[src/rtl/cpu_pkg.sv]
// Shared definitions for the processor control path.
//   opcode_t : 4-bit instruction opcodes held in IR[15:12]
//   state_t  : 4-bit controller state encodings (also shown on OutState)
//   ALU_*    : ALU operation select values driven on ALU_s0
package cpu_pkg;

  typedef enum logic [3:0] {
    OP_NOOP  = 4'h0,
    OP_STORE = 4'h1,
    OP_LOAD  = 4'h2,
    OP_ADD   = 4'h3,
    OP_SUB   = 4'h4,
    OP_HALT  = 4'h5
  } opcode_t;

  typedef enum logic [3:0] {
    S_INIT   = 4'd0,
    S_FETCH  = 4'd1,
    S_DECODE = 4'd2,
    S_NOOP   = 4'd3,
    S_LOADA  = 4'd4,
    S_LOADB  = 4'd5,
    S_STORE  = 4'd6,
    S_ADD    = 4'd7,
    S_SUB    = 4'd8,
    S_HALT   = 4'd9
  } state_t;

  localparam logic [2:0] ALU_PASS = 3'b000;
  localparam logic [2:0] ALU_ADD  = 3'b001;
  localparam logic [2:0] ALU_SUB  = 3'b010;

endpackage

[src/rtl/cu_decode.sv]
// Combinational output decode for the control unit (Moore outputs).
// Maps the current state and the instruction field split to the full
// datapath control bundle. Unused address outputs are driven to zero.
//   i_state  : current controller state
//   i_ir     : instruction register contents
//   o_*      : datapath controls, same meaning as the control_unit ports
module cu_decode
  import cpu_pkg::*;
#(
  parameter int AW = 8,
  parameter int RW = 4
) (
  input  state_t          i_state,
  input  logic [15:0]     i_ir,
  output logic            o_pc_clr,
  output logic            o_pc_up,
  output logic            o_im_rd,
  output logic            o_ir_ld,
  output logic [AW-1:0]   o_d_addr,
  output logic            o_d_wr,
  output logic            o_rf_s,
  output logic [RW-1:0]   o_rf_w_addr,
  output logic            o_rf_w_en,
  output logic [RW-1:0]   o_rf_ra_addr,
  output logic [RW-1:0]   o_rf_rb_addr,
  output logic [2:0]      o_alu_s0
);

  logic [AW-1:0] w_mem_addr;
  logic [RW-1:0] w_fld_hi;
  logic [RW-1:0] w_fld_mid;
  logic [RW-1:0] w_fld_lo;

  assign w_mem_addr = AW'(i_ir[11:4]);
  assign w_fld_hi   = RW'(i_ir[11:8]);
  assign w_fld_mid  = RW'(i_ir[7:4]);
  assign w_fld_lo   = RW'(i_ir[3:0]);

  always_comb begin
    o_pc_clr     = 1'b0;
    o_pc_up      = 1'b0;
    o_im_rd      = 1'b0;
    o_ir_ld      = 1'b0;
    o_d_addr     = '0;
    o_d_wr       = 1'b0;
    o_rf_s       = 1'b0;
    o_rf_w_addr  = '0;
    o_rf_w_en    = 1'b0;
    o_rf_ra_addr = '0;
    o_rf_rb_addr = '0;
    o_alu_s0     = ALU_PASS;
    unique case (i_state)
      S_INIT:  o_pc_clr = 1'b1;
      S_FETCH: begin
        o_im_rd = 1'b1;
        o_ir_ld = 1'b1;
        o_pc_up = 1'b1;
      end
      S_LOADA: begin
        o_d_addr = w_mem_addr;
        o_rf_s   = 1'b1;
      end
      // Address stays on the bus while the synchronous read data arrives.
      S_LOADB: begin
        o_d_addr    = w_mem_addr;
        o_rf_s      = 1'b1;
        o_rf_w_addr = w_fld_lo;
        o_rf_w_en   = 1'b1;
      end
      S_STORE: begin
        o_d_addr     = w_mem_addr;
        o_rf_ra_addr = w_fld_lo;
        o_d_wr       = 1'b1;
      end
      S_ADD, S_SUB: begin
        o_rf_ra_addr = w_fld_hi;
        o_rf_rb_addr = w_fld_mid;
        o_rf_w_addr  = w_fld_lo;
        o_rf_w_en    = 1'b1;
        o_alu_s0     = (i_state == S_ADD) ? ALU_ADD : ALU_SUB;
      end
      default: ;
    endcase
  end

endmodule

[src/rtl/control_unit.sv]
// Fetch/decode/execute sequencer for the processor datapath.
//   Clock, Reset (sync, active-high)     : clocking
//   IR                                   : current instruction
//   PC_clr, PC_up                        : program counter controls
//   IM_rd, IR_ld                         : instruction fetch controls
//   D_addr, D_wr                         : data memory controls
//   RF_s, RF_W_addr, RF_W_en,
//   RF_Ra_addr, RF_Rb_addr               : register file controls
//   ALU_s0                               : ALU operation select
//   OutState                             : encoded current state (debug)
module control_unit
  import cpu_pkg::*;
#(
  parameter int OPW = 4,
  parameter int AW  = 8,
  parameter int RW  = 4
) (
  input  logic            Clock,
  input  logic            Reset,
  input  logic [15:0]     IR,
  output logic            PC_clr,
  output logic            PC_up,
  output logic            IM_rd,
  output logic            IR_ld,
  output logic [AW-1:0]   D_addr,
  output logic            D_wr,
  output logic            RF_s,
  output logic [RW-1:0]   RF_W_addr,
  output logic            RF_W_en,
  output logic [RW-1:0]   RF_Ra_addr,
  output logic [RW-1:0]   RF_Rb_addr,
  output logic [2:0]      ALU_s0,
  output logic [3:0]      OutState
);

  state_t  r_state;
  state_t  w_next;
  opcode_t w_op;

  assign w_op = opcode_t'(IR[15 -: OPW]);

  always_comb begin
    w_next = r_state;
    unique case (r_state)
      S_INIT:   w_next = S_FETCH;
      S_FETCH:  w_next = S_DECODE;
      S_DECODE: begin
        case (w_op)
          OP_STORE: w_next = S_STORE;
          OP_LOAD:  w_next = S_LOADA;
          OP_ADD:   w_next = S_ADD;
          OP_SUB:   w_next = S_SUB;
          OP_HALT:  w_next = S_HALT;
          default:  w_next = S_NOOP;
        endcase
      end
      S_NOOP, S_STORE, S_ADD, S_SUB, S_LOADB: w_next = S_FETCH;
      S_LOADA:  w_next = S_LOADB;
      S_HALT:   w_next = S_HALT;
      default:  w_next = S_INIT;
    endcase
  end

  always_ff @(posedge Clock) begin
    if (Reset) r_state <= S_INIT;
    else       r_state <= w_next;
  end

  assign OutState = r_state;

  cu_decode #(
    .AW (AW),
    .RW (RW)
  ) u_decode (
    .i_state      (r_state),
    .i_ir         (IR),
    .o_pc_clr     (PC_clr),
    .o_pc_up      (PC_up),
    .o_im_rd      (IM_rd),
    .o_ir_ld      (IR_ld),
    .o_d_addr     (D_addr),
    .o_d_wr       (D_wr),
    .o_rf_s       (RF_s),
    .o_rf_w_addr  (RF_W_addr),
    .o_rf_w_en    (RF_W_en),
    .o_rf_ra_addr (RF_Ra_addr),
    .o_rf_rb_addr (RF_Rb_addr),
    .o_alu_s0     (ALU_s0)
  );

endmodule

[config.mk]
export PLATFORM = ihp-sg13g2
export DESIGN_NAME = control_unit
export DESIGN_NICKNAME = d
export VERILOG_FILES = /design/src/rtl/cpu_pkg.sv /design/src/rtl/cu_decode.sv /design/src/rtl/control_unit.sv
export SDC_FILE = /design/constraint.sdc
export NUM_CORES = 1
export LEC_CHECK = 0
export BUFFER_PORTS_ARGS = -buffer_cell sg13g2_buf_2
export CORE_AREA = 20 20 83 86
export DETAILED_ROUTE_END_ITERATION = 16
export DIE_AREA = 0 0 103 106
export SLEW_MARGIN = 20
export SYNTH_ARGS = -nofsm -noshare
export SYNTH_HDL_FRONTEND = slang
export SYNTH_SLANG_ARGS = --single-unit
[constraint.sdc]
create_clock -name Clock -period 0.8 [get_ports Clock]
set_input_delay 0.04 -clock Clock [delete_from_list [all_inputs] [get_ports Clock]]
set_output_delay 0.04 -clock Clock [all_outputs]
set_load 0.02 [all_outputs]
==> flow_summary.ini, run 1 <==
[floorplanning]
io_pins = 52
taps = 0
die_h_um = 106
initial_utilization_pct = 24.81
placementRows = 16
die_w_um = 103
die-area_um2 = 10920
coreArea_um2 = 3774

[setup_path]
r2r-end = OutState[0]
crit_arrival_ns = 0.98
critPathLaunchType = register
worstRegToRegCells = 7
crit_fanout = 8
required_ns = 0.76
cp-end-kind = output pin
crit_type = register to output pin
rrSetupSlack_ns = -0.17
reg2reg_from = OutState[1]

[drt]
via_per_inst = 5.103
ant_nets = 0
drcViolationCount = 0
post_drt_wl_per_cell_um = 26.41
vias = 791
firstDrtPassIters = 4
detail_route.wirelength_mm = 4.094
drtIter0Drc = 41

[synthesis]
muxShareOfSynthArea_pct = 0
synth_top_area_share_pct = 20.93
ys.flop_type = dfrbpq_1
yosys_warnings = 1
avgSynthCellArea_um2 = 12.32
syn-cell-area_um2 = 936.2
yosys-top-cells-area = dfrbpq_1 (21%), and2_1 (17%), a21o_1 (5.4%)
synth-simple-area-share_pct = 48.06
synth_comb_area_leader = simple AND/OR/NAND/NOR gates
ys_seq_elements = 4
synth_compound_area_share_pct = 14.92
synthDistinctLibCells = 25
yosysTopAreaCell = dfrbpq_1
ys_seq_area_share_pct = 20.93
synth_xor_area_share_pct = 0
synthCells = 76

[sta]
slew_headroom_pct = 94.03
finalCriticalPeriod_ns = 1.024
tns_ns = -4.780
worst_clock_skew_ns = 0.0002829
finalSetupViolations = 31
report.final.slew_viol_count = 0
rsz0062_at_grt = true
hold_viol = 0
setup_ws_ns = -0.2242
fmax_mhz = 976.4
post-route-period-util_pct = 128.0
drv_fanout = 0
tightestPinTransition_ns = 0.1498

[cells_and_area]
fin_area_um2 = 2048
synthToLayoutAreaGrowth_pct = 118.8
layout-drive-gt1-share_pct = 60.00
final_nets = 175
n_antenna_cell = 0
largest_reg_flops = 4

[place]
place_area_um2 = 1464
place_congestion = 0.5352
dp_hpwl_mm = 2.975
port_buffers = 50
place_ws_ns = -0.07243

[global_route]
first_global_vias = 798
grt_max_degree = 9
antenna_found_initial = 0
overflow = 0
grt_first_pass_wirelength_mm = 5.544
grt.total_usage_pct = 4.739

[clock_network]
cts.sinks = 4
cts_tree = built
cts_root_buf = buf_2
clkLatencyLatePin_ns = 0.13
htreeDepth = 1
hold_buffers = 0
clk_path_buf_depth = 2
cts_buffers = 3
path_clk_slew_ns = 0.03

[hold_path]
min_to = OutState[3]
hp-class = input pin to register
min-delay-start = Reset
hold_depth = 2

[pwr]
p_leak_nw = 133.0
power.density_nw_per_um2 = 355.8
finalPower_uw = 728.7
vdd_ir_drop_max_v = 0.006248

[run_status]
violations = setup timing
outcome = finished with violations

[flow_run]
max_cap_violations = 0
[through the flow]
stage / util [%] / hold WS [ns] / cells
finish: 54.28 / 0.06980 / 155
global route: 54.28 / 0.06472 / 155
CTS: 50.82 / 0.04823 / 154
detailed placement: 38.80 / 0.1938 / 142
global placement: 38.80 / 0.1916 / 142
floorplan: - / 0.09813 / 79
[cells by family after synthesis]
group / Yosys count
other: 2
buffers and inverters: 10
AND/OR/NAND/NOR: 47
AO/OA/AOI/OAI: 13
flip-flops: 4
[cell usage after synthesis, types with 3 or more instances]
library cell,n
dfrbpq_1,4
a21o_1,4
inv_1,4
nor4_1,3
and2_1,18
nor3_1,4
nor2_1,4
nor2b_1,5
buf_1,3
a21oi_1,5
nand2b_1,4
[metal layers]
layer / wire length, µm / vias to the layer above / global-route usage (%)
Metal1: - / 405 / -
Metal2: 2771 / 359 / 14.90
Metal3: 1188 / 27 / 5.530
Metal4: 134 / 0 / 0
Metal5: 0 / - / 0
[final cells by class]
| class | count | area [µm²] |
|---|---|---|
| clock buffers | 3 | 27.22 |
| fillers | 219 | 1725 |
| inverters | 4 | 27.22 |
| multi-input cells | 60 | 678.6 |
| flip-flops and latches | 4 | 203.2 |
| tie cells | 5 | 36.29 |
| repair buffers | 79 | 1076 |
[where the power goes]
group          switching, mW  internal [mW]
sequential            0.0136          0.290
combinational          0.133          0.172
clock                 0.0469         0.0730
total                  0.194          0.535
[worst max-delay path, stage by stage, from the launching register on]
cell      delay [ns]
dfrbpq_2        0.21
inv_2           0.05
nor4_2          0.16
or2_2           0.18
a21o_1          0.16
buf_8           0.09
[placed cells by master, fill, tap and decap left out]
master,netlist,routed
a21o_1,4,4
nor2_1,4,3
or2_1,2,1
and3_2,0,1
a21oi_1,5,3
nor2b_1,5,3
nor4_2,1,4
nor3_2,0,3
nand2b_1,4,4
o21ai_1,2,2
tielo,1,1
nand2_1,2,2
buf_8,2,27
a22oi_1,1,1
nor2_2,0,1
inv_1,4,1
buf_2,0,37
a21oi_2,0,2
and2_1,18,12
or3_1,1,1
or2_2,0,1
nor3_1,4,1
dfrbpq_2,0,4
a221oi_1,1,1
nor2b_2,1,3
and2_2,0,6
tiehi,1,4
or3_2,1,1
buf_1,3,18
inv_2,0,3
[how the worst max path moves through the flow]
stage / start / endpoint / slack [ns] / cells after the start
after global placement: OutState[2] / RF_Ra_addr[1] / -0.04 / 5
after global routing: OutState[2] / RF_Ra_addr[2] / -0.28 / 5
final: OutState[3] / RF_Ra_addr[2] / -0.22 / 5
after detailed placement: OutState[2] / RF_Ra_addr[1] / -0.07 / 5
after CTS: OutState[2] / RF_Ra_addr[1] / -0.17 / 5
after floorplan: OutState[0] / RF_Ra_addr[0] / -0.16 / 5
[timing repair]
| item | 4_1_cts | 5_1_grt |
|---|---|---|
| endpoints found under the setup margin | 30 | 33 |
| setup buffers | 10 | 5 |
| resized for setup | 35 | 16 |
| pin swaps | 14 | 6 |
Power figures use the tool's default switching activity.
==> run 2: changes to the inputs <==
Settings changed: SKIP_LAST_GASP set to 1, TNS_END_PERCENT set to 30.
==> run 2 against run 1 <==
The flow still finishes with violations (setup timing). Combinational power down 32%. Routed wire length down 13%. Clock skew up 0.0073 ns. Critical endpoint is now RF_Ra_addr[1]. Highest routed layer unchanged.
==> flow_summary.ini, run 2 (synthesized netlist as in run 1, its figures left out) <==
[pwr]
finalPower_uw = 639.7
intPower_uw = 462.7
p_leak_nw = 145.9
power.density_nw_per_um2 = 387.4
p_seq_share_pct = 47.4
power.switching_uw = 176.8
switching_share_pct = 27.64
combPwrFrac_pct = 32.5
clock_power_share_pct = 20.2
vdd_ir_drop_max_v = 0.002482

[sta]
setup_ws_ns = -0.2191
report.final.slew_viol_count = 0
finalCriticalPeriod_ns = 1.019
worst_clock_skew_ns = 0.007554
fmax_mhz = 981.3
rsz0062_at_grt = true
hold_viol = 0
post-route-period-util_pct = 127.4
slew_headroom_pct = 94.23
tns_ns = -4.515
finalSetupViolations = 31
drv_fanout = 0
tightestPinTransition_ns = 0.1447

[cells_and_area]
largest_reg_flops = 4
layout_common_cells = buf_2 (47), buf_1 (20), and2_1 (15)
final_nets = 169
mostFrequentLayoutCell = buf_2
synthToLayoutAreaGrowth_pct = 76.36
final_cell_count_no_fill = 149
layout-drive-gt1-share_pct = 48.32
n_antenna_cell = 0

[floorplanning]
die-area_um2 = 10920
io_pins = 52
die_h_um = 106
taps = 0
placementRows = 16
coreArea_um2 = 3774
initial_utilization_pct = 24.81
die_w_um = 103

[clock_network]
cts_root_buf = buf_2
htreeDepth = 1
cts_buffers = 3
path_clk_slew_ns = 0.04
cts.sinks = 4
clk_path_buf_depth = 2
cts_tree = built
clkLatencyLatePin_ns = 0.14

[hold_path]
hp-class = input pin to register
hold_depth = 2
min-delay-start = Reset
min_to = OutState[3]

[setup_path]
critPathLaunchType = register
path_cells = nor2b_2 > and3_2 > or2_2 > a21o_1 > buf_8
required_ns = 0.76
r2r-end = OutState[0]
cp-end-kind = output pin
crit_arrival_ns = 0.98
crit_type = register to output pin
crit_buf_inv = 1
crit_fanout = 8
rrSetupSlack_ns = -0.05
cp_slowest_cell = dfrbpq_2
slowest_delay_ns = 0.20
reg2reg_from = OutState[3]
crit_family = simple AND/OR/NAND/NOR gates
worstRegToRegCells = 6

[place]
dpl.cell_count = 140
dp_hpwl_mm = 3.047
place_ws_ns = -0.08192
port_buffers = 50
place_congestion = 0.5359

[drt]
post_drt_wl_per_cell_um = 23.93
vias = 757
drcViolationCount = 0
firstDrtPassIters = 4
detail_route.wirelength_mm = 3.566
drtIter0Drc = 41
via_per_inst = 5.081
ant_nets = 0

[global_route]
antenna_found_initial = 0
overflow = 0
grt.total_usage_pct = 4.393
first_global_vias = 702
grt_max_degree = 9
grt_first_pass_wirelength_mm = 5.032

[run_status]
violations = setup timing
outcome = finished with violations

[flow_run]
max_cap_violations = 0
## run 2: cell types whose count changed in the layout (fill, tap and decap cells not counted), sizes merged
cell and change:
buf -6
## run 2: worst max path at each step
stage	cells after the start	endpoint	startpoint
3_3_place_gp	5	RF_Ra_addr[3]	OutState[2]
6_report	5	RF_Ra_addr[1]	OutState[2]
2_1_floorplan	5	RF_Ra_addr[0]	OutState[0]
3_5_place_dp	5	RF_Ra_addr[1]	OutState[2]
4_1_cts	5	RF_Ra_addr[1]	OutState[3]
5_1_grt	5	RF_Ra_addr[1]	OutState[2]
## run 2: through the flow
stage	cell area, µm²	utilization [%]	hold slack (ns)
after global routing	1651	43.75	0.04358
after floorplan	970.7	-	0.09813
after global placement	1444	38.27	0.1944
final	1651	43.75	0.04457
after detailed placement	1444	38.27	0.1943
after CTS	1593	42.21	0.04322
## run 2: cell type report
cell class              instances  area [µm²]
tie cells                       5       36.29
repair buffers                 73       747.5
fillers                       246        2123
clock buffers                   3       27.22
multi-input cells              60       613.3
inverters                       4       23.59
flip-flops and latches          4       203.2
## run 2: power by group through the flow
stage               Sequential [mW]  Clock, mW  Combinational (mW)
finish                        0.303      0.129               0.208
global route                  0.305      0.141               0.228
CTS                           0.304      0.129               0.207
detailed placement            0.306          0               0.201
global placement              0.305          0               0.196
floorplan                     0.309          0               0.107
## run 2: layer usage
metal	part of all wire [%]	vias up	routed length, µm	global-route usage (%)
Metal3	29	25	1036	5.003
Metal5	0	-	0	0
Metal4	2.7	0	97	0
Metal2	68	339	2432	13.98
Metal1	-	393	-	-
## run 2: timing repair
action                     CTS  global route
gates resized for setup     10             3
pin swaps                    4             5
setup buffers                4             2
setup endpoints to repair   29            33
hold buffers                 0             0
==> run 3: changes to the inputs <==
Settings changed: GPL_TIMING_DRIVEN set to 0.
==> run 3 against run 2 <==
The flow still finishes with violations (setup timing). Global-route usage shrank 0.20 points. Via count shrank 6.3%. Sequential power shrank 2%. First-iteration DRC count grew 17%. Cell count is the same. Clock skew shrank 0.0052 ns. Critical path depth grew 1. Hold slack gained 0.012 ns. Non-clock buffer count is the same. Combinational power grew 15%. Sequential share of layout area is essentially flat. Largest cell class unchanged.
==> flow_summary.ini, run 3 (synthesized netlist as in run 1, its figures left out) <==
[pwr]
combPwrFrac_pct = 36.2
clock_power_share_pct = 19.1
p_seq_share_pct = 44.7
p_leak_nw = 143.6
vdd_ir_drop_max_v = 0.003793
intPower_uw = 479.9
power.density_nw_per_um2 = 403.7
finalPower_uw = 664.3
power.switching_uw = 184.3
switching_share_pct = 27.74

[floorplanning]
die_w_um = 103
taps = 0
die-area_um2 = 10920
placementRows = 16
die_h_um = 106
coreArea_um2 = 3774
io_pins = 52
initial_utilization_pct = 24.81

[setup_path]
crit_type = register to register
critPathLaunchType = register
rrSetupSlack_ns = -0.27
worstRegToRegCells = 6
r2r-end = OutState[2]
required_ns = 0.79
cp_slowest_cell = dfrbpq_2
crit_fanout = 5
cp-end-kind = register
reg2reg_from = OutState[1]
slowest_delay_ns = 0.20
crit_arrival_ns = 1.06
path_cells = buf_8 > buf_1 > inv_1 > nor4_1 > a22oi_1 > nor4_2

[drt]
wl_metal2_mm = 2.565
post_drt_wl_per_cell_um = 24.70
wl_metal3_mm = 1.066
dr_wl_metal4_um = 47
drtIter0Drc = 48
firstDrtPassIters = 4
via_per_inst = 4.758
drcViolationCount = 0
vias = 709
detail_route.wirelength_mm = 3.680
ant_nets = 0

[clock_network]
htreeDepth = 1
clk_path_buf_depth = 2
clkLatencyLatePin_ns = 0.14
path_clk_slew_ns = 0.03
hold_buffers = 0
cts_tree = built
cts_buffers = 3
cts.sinks = 4
cts_root_buf = buf_2

[sta]
drv_fanout = 0
slew_headroom_pct = 91.64
holdWs_ns = 0.05689
tightestPinTransition_ns = 0.2097
rsz0062_at_grt = true
finalCriticalPeriod_ns = 1.071
setup_ws_ns = -0.2713
post-route-period-util_pct = 133.9
hold_viol = 0
fmax_mhz = 933.4
finalSetupViolations = 32
report.final.slew_viol_count = 0
worst_clock_skew_ns = 0.002306

[global_route]
first_global_vias = 659
grt_max_degree = 9
grt.total_usage_pct = 4.190
grt_first_pass_wirelength_mm = 4.845
antenna_found_initial = 0
overflow = 0

[run_status]
outcome = finished with violations
violations = setup timing

[cells_and_area]
final-seq-area_um2 = 203.2
n_antenna_cell = 0
largest_reg_flops = 4
layout_common_cells = buf_2 (52), buf_1 (17), and2_1 (14)
final_nets = 169
nFillCells = 258
synthToLayoutAreaGrowth_pct = 75.78
multi_input_area_um2 = 622.3
fin_area_um2 = 1646
layout-drive-gt1-share_pct = 51.01
mostFrequentLayoutCell = buf_2

[place]
dp_hpwl_mm = 2.926
place_area_um2 = 1453
place_congestion = 0.5340
port_buffers = 50

[hold_path]
min_to = OutState[3]
hold_depth = 2
min-delay-start = Reset
hp-class = input pin to register

[flow_run]
max_cap_violations = 0
run 3: critical path: cells and delay by family, from the launching register on:
| family | cells | cell delay (ns) |
|---|---|---|
| AND/OR/NAND/NOR | 2 | 0.32 |
| flip-flops | 1 | 0.20 |
| AO/OA/AOI/OAI | 1 | 0.12 |
| buffers and inverters | 3 | 0.28 |
run 3: timing repair:
item,4_1_cts,5_1_grt
pin swaps,4,9
gates resized for setup,15,7
hold endpoints to repair,0,0
setup buffers,11,5
endpoints found under the setup margin,33,33
run 3: worst max path at each step:
stage	from	end	slack (ns)	cells after the start
after floorplan	OutState[0]	RF_Ra_addr[0]	-0.16	5
after global placement	OutState[2]	RF_Ra_addr[3]	-0.13	7
after detailed placement	OutState[0]	RF_Ra_addr[2]	-0.27	7
after CTS	OutState[1]	RF_Ra_addr[2]	-0.25	6
after global routing	OutState[1]	OutState[2]	-0.33	6
final	OutState[1]	OutState[2]	-0.27	6
run 3: power by group through the flow:
stage	clock network [mW]	registers, mW	logic [mW]
after floorplan	0	0.309	0.107
after global placement	0	0.304	0.198
after detailed placement	0	0.297	0.214
after CTS	0.127	0.297	0.232
after global routing	0.138	0.297	0.257
final	0.127	0.297	0.240
run 3: through the flow:
| stage | instances | setup slack (ns) | TNS, ns | utilization [%] |
|---|---|---|---|---|
| global route | 149 | -0.3281 | -7.543 | 43.61 |
| floorplan | 79 | -0.1565 | -1.661 | - |
| global placement | 129 | -0.1281 | -1.683 | 37.74 |
| finish | 149 | -0.2713 | -5.881 | 43.61 |
| CTS | 145 | -0.2499 | -5.736 | 41.92 |
| detailed placement | 133 | -0.2708 | -5.850 | 38.51 |
run 3: metal layers:
| metal | track usage [%] | vias to the layer above | part of all wire, % |
|---|---|---|---|
| Metal2 | 13.79 | 305 | 70 |
| Metal1 | - | 393 | - |
| Metal5 | 0 | - | 0 |
| Metal3 | 4.444 | 11 | 29 |
| Metal4 | 0 | 0 | 1.3 |
run 3: cell type report:
type | count | share of cell area, %
inverters | 4 | 1.433
tie cells | 5 | 2.205
repair buffers | 69 | 41.79
flip-flops and latches | 4 | 12.35
clock buffers | 3 | 1.654
multi-input cells | 60 | 37.82
plain buffers | 4 | 2.756
